`config.mk`:
```
export PLATFORM = ihp-sg13g2
export DESIGN_NAME = act_requant
export DESIGN_NICKNAME = d
export VERILOG_FILES = /design/src/rtl/act_requant.sv
export SDC_FILE = /design/constraint.sdc
export NUM_CORES = 1
export LEC_CHECK = 0
export ABC_CLOCK_PERIOD_IN_PS = 4340
export BUFFER_PORTS_ARGS = -buffer_cell sg13g2_buf_2
export CORE_MARGIN = 30
export CORE_UTILIZATION = 45
export CTS_CLUSTER_SIZE = 5
export DETAILED_ROUTE_END_ITERATION = 8
export SETUP_SLACK_MARGIN = 0.15
export SLEW_MARGIN = 20
export SYNTH_ARGS = -nofsm -noshare
export SYNTH_HDL_FRONTEND = slang
export SYNTH_SLANG_ARGS = --single-unit
```
`constraint.sdc`:
```
create_clock -name clk -period 4.34 [get_ports clk]
set_input_delay 0.434 -clock clk [delete_from_list [all_inputs] [get_ports clk]]
set_output_delay 0.434 -clock clk [all_outputs]
set_load 0.005 [all_outputs]
```
`src/rtl/act_requant.sv`:
```
// Post-MMU requantization: bias add, optional ReLU, arithmetic shift and int8 saturation of one tile.
// Build option: define ACT_REQUANT_ROUND_EN for round-half-up before the shift (default truncates).
module act_requant #(
  parameter int SIZE    = 2,
  parameter int SHIFT_W = 5
) (
  input  logic                clk,
  input  logic                rst_n,
  input  logic                start,
  output logic                start_rdy,
  output logic                done,
  input  logic signed [31:0]  acc_in [SIZE][SIZE],
  input  logic                acc_in_rdy,
  output logic                acc_in_pop,
  input  logic signed [31:0]  bias [SIZE],
  input  logic [SHIFT_W-1:0]  shift,
  input  logic                relu_en,
  output logic signed [7:0]   act_out [SIZE][SIZE],
  input  logic                act_out_rdy,
  output logic                act_out_push,
  output logic [2:0]          state_dbg
);

  localparam int ROW_W = (SIZE > 1) ? $clog2(SIZE) : 1;

  typedef enum logic [2:0] {
    S_IDLE = 3'd0,
    S_POP  = 3'd1,
    S_WAIT = 3'd2,
    S_LOAD = 3'd3,
    S_PROC = 3'd4,
    S_PUSH = 3'd5,
    S_DONE = 3'd6
  } state_t;

  state_t             state, state_nxt;
  logic [ROW_W-1:0]   row_cnt;
  logic signed [31:0] tile   [SIZE][SIZE];
  logic signed [31:0] bias_q [SIZE];
  logic [SHIFT_W-1:0] shift_q;
  logic               relu_q;
  logic               start_acc;

  // Handshake: start is taken only on a cycle where start && start_rdy; acc_in_pop is a
  // single-cycle pop of the source FIFO; act_out_push fires only while act_out_rdy is high.
  assign start_rdy = (state == S_IDLE) && acc_in_rdy;
  assign start_acc = start && start_rdy;
  assign state_dbg = state;

  // 34-bit sum cannot overflow; the rounding term is added after ReLU so ReLU'd zeros stay zero.
  function automatic logic signed [7:0] requant(
    input logic signed [31:0]  acc,
    input logic signed [31:0]  b,
    input logic [SHIFT_W-1:0]  sh,
    input logic                relu
  );
    logic signed [33:0] s;
    logic signed [33:0] q;
    s = {{2{acc[31]}}, acc} + {{2{b[31]}}, b};
    if (relu && s[33]) s = '0;
`ifdef ACT_REQUANT_ROUND_EN
    if (sh != '0) s = s + (34'sd1 <<< (sh - SHIFT_W'(1)));
`endif
    q = s >>> sh;
    if (q > 34'sd127)       return 8'h7f;
    else if (q < -34'sd128) return 8'h80;
    else                    return q[7:0];
  endfunction

  always_ff @(posedge clk or negedge rst_n) begin
    if (!rst_n) state <= S_IDLE;
    else        state <= state_nxt;
  end

  always_comb begin
    state_nxt    = state;
    acc_in_pop   = 1'b0;
    act_out_push = 1'b0;
    done         = 1'b0;
    case (state)
      S_IDLE: if (start_acc) state_nxt = S_POP;
      S_POP: begin
        acc_in_pop = 1'b1;
        state_nxt  = S_WAIT;
      end
      S_WAIT: state_nxt = S_LOAD;
      S_LOAD: state_nxt = S_PROC;
      S_PROC: if (row_cnt == ROW_W'(SIZE - 1)) state_nxt = S_PUSH;
      S_PUSH: begin
        act_out_push = act_out_rdy;
        if (act_out_rdy) state_nxt = S_DONE;
      end
      S_DONE: begin
        done      = 1'b1;
        state_nxt = S_IDLE;
      end
      default: state_nxt = S_IDLE;
    endcase
  end

  // Config is captured at acceptance so later input changes cannot disturb a tile in flight.
  always_ff @(posedge clk or negedge rst_n) begin
    if (!rst_n) begin
      shift_q <= '0;
      relu_q  <= 1'b0;
      for (int c = 0; c < SIZE; c++) bias_q[c] <= '0;
    end else if (start_acc) begin
      shift_q <= shift;
      relu_q  <= relu_en;
      for (int c = 0; c < SIZE; c++) bias_q[c] <= bias[c];
    end
  end

  always_ff @(posedge clk or negedge rst_n) begin
    if (!rst_n) begin
      for (int r = 0; r < SIZE; r++)
        for (int c = 0; c < SIZE; c++) tile[r][c] <= '0;
    end else if (state == S_LOAD) begin
      for (int r = 0; r < SIZE; r++)
        for (int c = 0; c < SIZE; c++) tile[r][c] <= acc_in[r][c];
    end
  end

  always_ff @(posedge clk or negedge rst_n) begin
    if (!rst_n) begin
      row_cnt <= '0;
    end else if (state == S_PROC) begin
      if (row_cnt == ROW_W'(SIZE - 1)) row_cnt <= '0;
      else                             row_cnt <= row_cnt + ROW_W'(1);
    end else begin
      row_cnt <= '0;
    end
  end

  // One output row per PROC cycle; act_out otherwise holds until the next tile.
  always_ff @(posedge clk or negedge rst_n) begin
    if (!rst_n) begin
      for (int r = 0; r < SIZE; r++)
        for (int c = 0; c < SIZE; c++) act_out[r][c] <= '0;
    end else if (state == S_PROC) begin
      for (int c = 0; c < SIZE; c++)
        act_out[row_cnt][c] <= requant(tile[row_cnt][c], bias_q[c], shift_q, relu_q);
    end
  end

endmodule
```
==> results of run 1 <==
stage by stage:
step,instance area [µm²],instances
after floorplan,42600,3065
after global placement,42800,3210
after CTS,45400,3268
after global routing,45900,3325
after detailed placement,42800,3210
final,45900,3325
flip-flops by register name, indices dropped and copies added, names as in the netlist:
register	flops
act_out	32
bias_q	64
relu_q	1
row_cnt	1
shift_q	5
state_dbg	3
tile	128
per-layer routing:
metal / vias to the layer above / wire, µm
Metal4: 84 / 7550
Metal3: 1305 / 52600
Metal2: 11000 / 50400
Metal1: 11600 / -
Metal5: - / 746
layout make-up:
type                            instances  area [µm²]  share of cell area [%]
Clock inverter                          1        5.44                  0.0119
Timing Repair Buffer                  613        5050                    11.0
Sequential cell                       234       11500                    25.0
Inverter                               75         408                   0.889
Multi-Input combinational cell       2345       26400                    57.5
Clock buffer                           57        2590                    5.63
cell usage after synthesis, types with 31 or more instances:
cell type	instances	share of area, %
mux2_1	286	12
nor2b_1	33	0.70
nand4_1	54	1.4
a22oi_1	75	1.9
buf_8	31	1.7
a21o_1	76	2.3
nand3_1	137	2.9
nand2b_1	49	1.0
nor4_1	48	1.2
a221oi_1	120	4.1
nand2_1	250	4.3
nor2_1	266	4.5
nor3_1	102	2.2
o21ai_1	232	4.9
buf_4	52	1.8
xnor2_1	75	2.6
dfrbpq_1	234	27
buf_1	236	4.0
buf_2	82	1.7
a21oi_1	172	3.7
and2_1	84	1.8
inv_1	75	0.96
or2_1	35	0.75
cell families after synthesis:
kind of cell	count (synthesis)	synth area share, %
multiplexers	325	14.5
flip-flops	234	26.9
XOR/XNOR	102	3.48
buffers and inverters	486	11.3
AND/OR/NAND/NOR	1231	26.5
AO/OA/AOI/OAI	687	17.3
timing repair:
item	4_1_cts	5_1_grt
setup buffers	0	57
resized for setup	0	26
setup endpoints to repair	0	28
final timing paths:
path | slack [ps] | cells after the start | to
setup / recovery | 420 | 23 | act_out[2]$_DFFE_PN0P_
hold / removal | 290 | 2 | act_out[15]$_DFFE_PN0P_
setup reg to reg | 420 | 23 | act_out[2]$_DFFE_PN0P_
hold reg to reg | 290 | 2 | act_out[15]$_DFFE_PN0P_
max in group asynchronous | 2850 | 5 | tile[43]$_DFFE_PN0P_
min in group asynchronous | 390 | 1 | tile[76]$_DFFE_PN0P_
critical path: cells and delay by family, from the launching register on:
family                 cells  cell delay, ps
flip-flops                 1             250
buffers and inverters      6             780
AND/OR/NAND/NOR           10            1680
AO/OA/AOI/OAI              6             880
multiplexers               1             180
==> results.json, run 1 <==
{
  "worst_slew_pin_slew_ps": 641,
  "grt_max_degree": 9,
  "io_buffers": 241,
  "finalWorstSetupSlack_ps": 417,
  "cts.path.max_buffers": 3,
  "n_antenna_cell": 0,
  "cts_buffers": 56,
  "post-route-period-util_pct": 90.4,
  "synth_area_mm2": 0.0426,
  "detail-route-antenna-nets": 0,
  "vias_per_cell": 7.21,
  "place_congestion": 0.591,
  "die_h_um": 368,
  "final_net_count": 3528,
  "tritoncts": "done",
  "drv_cap": 0,
  "yosysWarnings": 1,
  "clock.fmax_mhz": 255,
  "start_util_pct": 45.3,
  "fp-row-count": 81,
  "crit_start": "row_cnt$_DFF_PN0_",
  "layout_commonest_cell": "buf_1",
  "slowest_stage": "or4_1",
  "end_kind": "register",
  "overflow": 0,
  "slew-limit-headroom_pct": 74.4,
  "arrival_ps": 4070,
  "firstDrtPassIters": 5,
  "hold_start": "act_out[15]$_DFFE_PN0P_",
  "drive_gt1_share_pct": 13.9,
  "grt_pass1_vias": 23300,
  "setup_viol": 0,
  "hpwlAfterDp_um": 92400,
  "ys_seq_elements": 234,
  "die_area_mm2": 0.135,
  "yosysSeqAreaShare_pct": 26.9,
  "finClkSkew_ps": 18.5,
  "grt_usage_pct": 10.2,
  "synthToLayoutAreaGrowth_pct": 7.78,
  "cp-start-kind": "register",
  "fillers": 5595,
  "path_clk_slew_ps": 20,
  "synth_cell_type_count": 42,
  "tap_cells": 0,
  "syn_inst": 3065,
  "hold_violations": 0,
  "yosys_most_used_dff": "dfrbpq_1",
  "io_pins": 242,
  "status": "complete, no violations",
  "syn_area_per_cell_um2": 13.9,
  "drt_wl_total_um": 111000,
  "cp.required_ps": 4490,
  "setup_tns_ps": 0,
  "gr-usage-metal3_pct": 17.8,
  "mostFrequentLayoutCells": "buf_1, mux2_1, buf_2, nor2_1, nand2_1",
  "crit_type": "reg -> reg",
  "syn_nets": 3268,
  "grt_pass1_wl_um": 165000,
  "drt-initial-drc-count": 1878,
  "pre_cts_ws_ps": 182,
  "grt_util_metal4_pct": 0.372,
  "cts.sinks": 234,
  "crit_chain": "buf_8, buf_8, mux2_1, buf_1, nor3_1, o21ai_1, a221oi_1, buf_2, nor2_1, nand3_1, nand2_1, o21ai_1, nand4_1, a221oi_1, buf_2, nor3_1, nor4_1, nand4_1, or4_1, buf_1, nor4_1, o21ai_1, a221oi_1",
  "wire_per_inst_um": 33.5,
  "drv_fanout": 0,
  "rsz0062_at_grt": "false",
  "vias": 24000,
  "clk_root_buffer_cell": "buf_16",
  "r2r-start": "row_cnt$_DFF_PN0_",
  "max_stage_delay_ps": 300,
  "htree_levels": 3,
  "antenna_found_initial": 1,
  "post-route-util_pct": 48.8,
  "worst-path-max-fanout": 8,
  "hold_class": "reg -> reg",
  "cts_hold_buf": 0,
  "busiest_layer": "Metal2",
  "layout_min_cycle_time_ps": 3920,
  "fin_hold_ws_ps": 285,
  "drc": 0,
  "slew_violations": 0,
  "die_w_um": 368,
  "clock_latency_ps": 290,
  "core_mm2": 0.0941,
  "metal2_usage_pct": 23.2
}
Power of run 1 is left out: the tool's default activity adds up to more than one toggle a clock period on the data nets, which glitch-free logic cannot reach.
==> run 2, diff against run 1 <==
--- a/config.mk
+++ b/config.mk
@@ -8,9 +8,10 @@
 export ABC_CLOCK_PERIOD_IN_PS = 4340
 export BUFFER_PORTS_ARGS = -buffer_cell sg13g2_buf_2
 export CORE_MARGIN = 30
-export CORE_UTILIZATION = 45
+export CORE_UTILIZATION = 60
 export CTS_CLUSTER_SIZE = 5
 export DETAILED_ROUTE_END_ITERATION = 8
+export PLACE_DENSITY = 0.81
 export SETUP_SLACK_MARGIN = 0.15
 export SLEW_MARGIN = 20
 export SYNTH_ARGS = -nofsm -noshare
==> run 2 against run 1 <==
  * Maximum frequency fell by 3.2%
  * Final cell count fell by 0.90%
  * Die area fell by 21%
  * Global-route usage rose by 2.6 points
  * Design area fell by 0.90%
  * Sequential cell count did not move
  * Clock skew fell by 3.5 ps
  * Core utilization rose by 16 points
  * Worst setup slack got worse by 130 ps
==> results.json, run 2 (synthesis gave the netlist of run 1 again) <==
{
  "drt_wl_total_um": 109000,
  "slew-limit-headroom_pct": 75.4,
  "layout_min_cycle_time_ps": 4050,
  "start_util_pct": 60.5,
  "path_clk_slew_ps": 20,
  "die_w_um": 326,
  "io_pins": 242,
  "rsz0062_at_grt": "true",
  "finClkSkew_ps": 14.9,
  "critPathMostFrequentCell": "buf_2",
  "cts.sinks": 234,
  "cp-start-kind": "register",
  "io_buffers": 241,
  "grt_pass1_vias": 23600,
  "status": "complete, no violations",
  "detail-route-antenna-nets": 0,
  "cts_hold_buf": 0,
  "final_net_count": 3498,
  "crit_type": "reg -> reg",
  "fin_hold_ws_ps": 288,
  "n_antenna_cell": 0,
  "crit_chain": "buf_2, buf_4, buf_1, mux2_2, xnor2_1, or3_1, or3_1, a21o_1, buf_1, a221oi_1, buf_2, nor4_2, buf_2, buf_1, nor2b_1, a221oi_1, a21oi_1, a21oi_1, or4_1, buf_2, nor4_2, o21ai_1, a221oi_1",
  "hpwlAfterDp_um": 87700,
  "antenna_found_initial": 0,
  "overflow": 0,
  "htree_levels": 3,
  "setup_tns_ps": 0,
  "reg2regPathDepth": 23,
  "clk_root_buffer_cell": "buf_8",
  "grt_usage_pct": 12.9,
  "drt-initial-drc-count": 2355,
  "fillers": 3528,
  "worst_slew_pin_slew_ps": 617,
  "end_kind": "register",
  "fp-row-count": 70,
  "die_h_um": 326,
  "slew_violations": 0,
  "grt_max_degree": 9,
  "grt_pass1_wl_um": 165000,
  "fin_area_mm2": 0.0455,
  "largestRegisters": "tile x128, bias_q x64, act_out x32",
  "core_mm2": 0.0704,
  "max_stage_delay_ps": 310,
  "slowest_stage": "or4_1",
  "tritoncts": "done",
  "post-route-period-util_pct": 93.4,
  "vias_per_cell": 7.46,
  "hold_class": "in -> reg",
  "worstHoldPathCells": 2,
  "setup_viol": 0,
  "die_area_mm2": 0.107,
  "drv_fanout": 0,
  "firstDrtPassIters": 5,
  "synthToLayoutAreaGrowth_pct": 6.81,
  "mostFrequentLayoutCells": "buf_1, mux2_1, buf_2, nor2_1, nand2_1",
  "drc": 0,
  "clock_latency_ps": 340,
  "place_area_mm2": 0.0427,
  "hold_violations": 0,
  "multi_input_area_mm2": 0.0264,
  "largest_reg_flops": 128,
  "cts.path.max_buffers": 3,
  "clock.fmax_mhz": 247,
  "worst-path-max-fanout": 8,
  "vias": 24600,
  "regMostFlops": "tile",
  "drive_gt1_share_pct": 13.7,
  "cts_buffers": 56,
  "cp.required_ps": 4530,
  "drv_cap": 0,
  "wire_per_inst_um": 33.2,
  "place_congestion": 0.666,
  "layout_commonest_cell": "buf_1",
  "arrival_ps": 4240,
  "ff_latch_area_mm2": 0.0115,
  "tap_cells": 0
}
-- run 2: cell types whose count changed in the layout (fill, tap and decap cells not counted), moves of 2 or more --
cell | previous run | this run
buf_16 | 57 | 48
nor2_2 | 16 | 12
buf_2 | 275 | 266
buf_8 | 5 | 14
a21o_1 | 74 | 76
buf_1 | 330 | 307
buf_4 | 3 | 5
nor2_1 | 261 | 265
a21o_2 | 2 | 0
-- run 2: final cells by class --
cell class,count,share of cell area [%]
Clock inverter,1,0.0120
Multi-Input combinational cell,2345,58.0
Sequential cell,234,25.2
Clock buffer,57,5.25
Timing Repair Buffer,583,10.6
Inverter,75,0.897
-- run 2: routing by layer --
metal   vias to the layer above  part of all wire, %  track usage [%]  wire, µm
Metal3                     1662                   45             21.0     49100
Metal2                    11300                   44             29.8     48300
Metal5                        -                  1.6            0.513      1780
Metal4                      157                  9.3             1.01     10200
Metal1                    11500                    -                -         -
-- run 2: final timing paths --
kind | slack (ps) | from | end
setup reg to reg | 290 | row_cnt$_DFF_PN0_ | act_out[20]$_DFFE_PN0P_
min in group asynchronous | 530 | rst_n | bias_q[11]$_DFFE_PN0P_
hold / removal | 290 | acc_in[4] | tile[4]$_DFFE_PN0P_
hold reg to reg | 290 | act_out[31]$_DFFE_PN0P_ | act_out[31]$_DFFE_PN0P_
max in group asynchronous | 2850 | rst_n | bias_q[50]$_DFFE_PN0P_
setup / recovery | 290 | row_cnt$_DFF_PN0_ | act_out[20]$_DFFE_PN0P_
-- run 2: metrics by stage --
stage                     cells  utilization (%)  setup WS (ps)
final                      3295             64.7            287
after global routing       3295             64.7           84.8
after CTS                  3258             64.1            233
after detailed placement   3200             60.7            229
after global placement     3200             60.7            431
after floorplan            3065                -           1010
-- run 2: critical path: cells and delay by family (launching register included) --
kind                      cells  cell delay, ps
buffers and inverters         8            1180
AOI/OAI and AO/OA             7            1050
and+or+nand+nor               6            1030
DFF                           1             240
muxes                         1             240
xor gates and xnor gates      1             150
-- run 2: what timing repair did --
item                                    in CTS  in global routing
setup buffers                                0                 37
resized for setup                            0                 16
endpoints found under the setup margin       0                 28
Power of run 2 is left out for the same reason.
==> run 3, diff against run 2 <==
--- a/config.mk
+++ b/config.mk
@@ -7,11 +7,13 @@
 export LEC_CHECK = 0
 export ABC_CLOCK_PERIOD_IN_PS = 4340
 export BUFFER_PORTS_ARGS = -buffer_cell sg13g2_buf_2
-export CORE_MARGIN = 30
-export CORE_UTILIZATION = 60
+export CELL_PAD_IN_SITES_DETAIL_PLACEMENT = 1
+export CELL_PAD_IN_SITES_GLOBAL_PLACEMENT = 2
+export CORE_MARGIN = 22
+export CORE_UTILIZATION = 40
 export CTS_CLUSTER_SIZE = 5
 export DETAILED_ROUTE_END_ITERATION = 8
-export PLACE_DENSITY = 0.81
+export PLACE_DENSITY_LB_ADDON = 0.1
 export SETUP_SLACK_MARGIN = 0.15
 export SLEW_MARGIN = 20
 export SYNTH_ARGS = -nofsm -noshare
==> run 3 against run 2 <==
  * First-iteration DRC count shrank 36%
  * Sequential share of layout area shrank 0.34 points
  * The flow now finishes with violations (fanout limit)
  * Worst hold slack gained 9.5 ps
  * Worst setup slack gained 13 ps
  * Highest routed layer unchanged
==> results.json, run 3 (synthesis gave the netlist of run 1 again) <==
{
  "overflow": 0,
  "setup_tns_ps": 0,
  "crit_type": "reg -> reg",
  "tritoncts": "done",
  "core_mm2": 0.106,
  "cts.sinks": 234,
  "wire_per_inst_um": 37.6,
  "drt-initial-drc-count": 1517,
  "vias": 23700,
  "slew_violations": 0,
  "layout_commonest_cell": "buf_1",
  "hold_violations": 0,
  "clk_root_buffer_cell": "buf_16",
  "clock.fmax_mhz": 248,
  "die_h_um": 370,
  "cts.path.max_buffers": 3,
  "regMostFlops": "tile",
  "worst_slew_pin_slew_ps": 755,
  "firstDrtPassIters": 5,
  "mostFrequentLayoutCells": "buf_1, mux2_1, buf_2, nor2_1, nand2_1",
  "hpwlAfterDp_um": 105000,
  "post-route-period-util_pct": 93.1,
  "start_util_pct": 40.2,
  "grt_pass1_vias": 24700,
  "cts_buffers": 56,
  "grt_pass1_wl_um": 187000,
  "io_pins": 242,
  "layout_min_cycle_time_ps": 4040,
  "vias_per_cell": 7.08,
  "drc": 0,
  "status": "finished with violations",
  "die_w_um": 370,
  "worst-path-max-fanout": 8,
  "critPathMostFrequentCell": "nand4_1",
  "largestRegisters": "tile x128, bias_q x64, act_out x32",
  "die_area_mm2": 0.137,
  "rsz0062_at_grt": "true",
  "detail-route-antenna-nets": 0,
  "max_stage_delay_ps": 310,
  "largest_reg_flops": 128,
  "slew-limit-headroom_pct": 69.9,
  "arrival_ps": 4200,
  "crit_chain": "buf_8, buf_4, buf_2, mux2_2, xnor2_1, nand4_1, or2_1, or3_1, a21o_1, buf_1, a21o_1, nand4_1, nand4_1, a221oi_1, nor3_1, nor4_1, nand4_1, or4_1, buf_2, nor4_2, o21ai_1, a221oi_1",
  "violations": "fanout limit",
  "synthToLayoutAreaGrowth_pct": 8.23,
  "hold_class": "reg -> reg",
  "cp.required_ps": 4500,
  "htree_levels": 3,
  "finClkSkew_ps": 36.2,
  "drv_fanout": 1,
  "multi_input_area_mm2": 0.0264,
  "slowest_stage": "or4_1",
  "end_kind": "register",
  "fp-row-count": 86,
  "tap_cells": 0,
  "clock_latency_ps": 310,
  "io_buffers": 241,
  "ff_latch_area_mm2": 0.0115,
  "place_congestion": 0.568,
  "fillers": 7678,
  "drv_cap": 0,
  "cp-start-kind": "register",
  "final_net_count": 3546,
  "cts_hold_buf": 0,
  "grt_max_degree": 9,
  "path_clk_slew_ps": 20,
  "setup_viol": 0,
  "drt_wl_total_um": 126000,
  "antenna_found_initial": 0,
  "drive_gt1_share_pct": 14.2,
  "grt_usage_pct": 11.7
}
[run 3: cell count changes in the layout (fill, tap and decap cells not counted), moves of 2 or more]
| cell | change |
|---|---|
| nor2_2 | +2 |
| buf_16 | +9 |
| nor2_1 | -2 |
| buf_4 | +2 |
| buf_8 | -10 |
| buf_2 | +16 |
| buf_1 | +31 |
[run 3: final cells by class]
cell class / count / share of cell area [%]
multi-input cells: 2345 / 57.3
flip-flops and latches: 234 / 24.9
repair buffers: 631 / 11.3
clock buffers: 57 / 5.61
inverters: 75 / 0.885
clock inverters: 1 / 0.0118
diodes: 1 / 0.0118
[run 3: repair_timing]
| item | CTS | global route |
|---|---|---|
| setup endpoints to repair | 28 | 28 |
| setup buffers | 10 | 44 |
| pin swaps | 6 | 29 |
| resized for setup | 3 | 29 |
[run 3: worst paths after layout]
check / slack [ps] / from / cells past startpoint / end
max in group asynchronous: 2860 / rst_n / 6 / tile[21]$_DFFE_PN0P_
worst max-delay path: 300 / row_cnt$_DFF_PN0_ / 22 / act_out[22]$_DFFE_PN0P_
worst max register to register: 300 / row_cnt$_DFF_PN0_ / 22 / act_out[22]$_DFFE_PN0P_
worst min-delay path: 300 / act_out[13]$_DFFE_PN0P_ / 2 / act_out[13]$_DFFE_PN0P_
worst min register to register: 300 / act_out[13]$_DFFE_PN0P_ / 2 / act_out[13]$_DFFE_PN0P_
min in group asynchronous: 400 / rst_n / 1 / tile[39]$_DFFE_PN0P_
[run 3: metal layers]
metal   vias up  share of wire (%)  GRT usage (%)  routed length, µm
Metal1    11600                  -              -                  -
Metal4       22                3.2          0.179               4030
Metal2    11400                 48           26.6              60700
Metal5        -               0.55          0.181                685
Metal3      642                 48           20.2              60200
[run 3: worst max-delay path, delay by kind of cell (launching register included)]
family          cells  cell delay, ps
buf+inv             5             720
xor+xnor            1             120
simple gates       10            1760
flops               1             200
compound gates      5             890
mux                 1             210
[run 3: metrics by stage]
| step | setup slack [ps] | cell area, µm² | util, % | hold slack (ps) | instances |
|---|---|---|---|---|---|
| after floorplan | 1010 | 42600 | - | 270 | 3065 |
| final | 300 | 46100 | 43.5 | 297 | 3344 |
| after global placement | 29.5 | 42900 | 40.5 | 291 | 3231 |
| after detailed placement | 18.5 | 42900 | 40.5 | 294 | 3231 |
| after CTS | 155 | 45600 | 43.1 | 259 | 3299 |
| after global routing | 114 | 46100 | 43.5 | 130 | 3343 |
Power of run 3 is left out for the same reason.
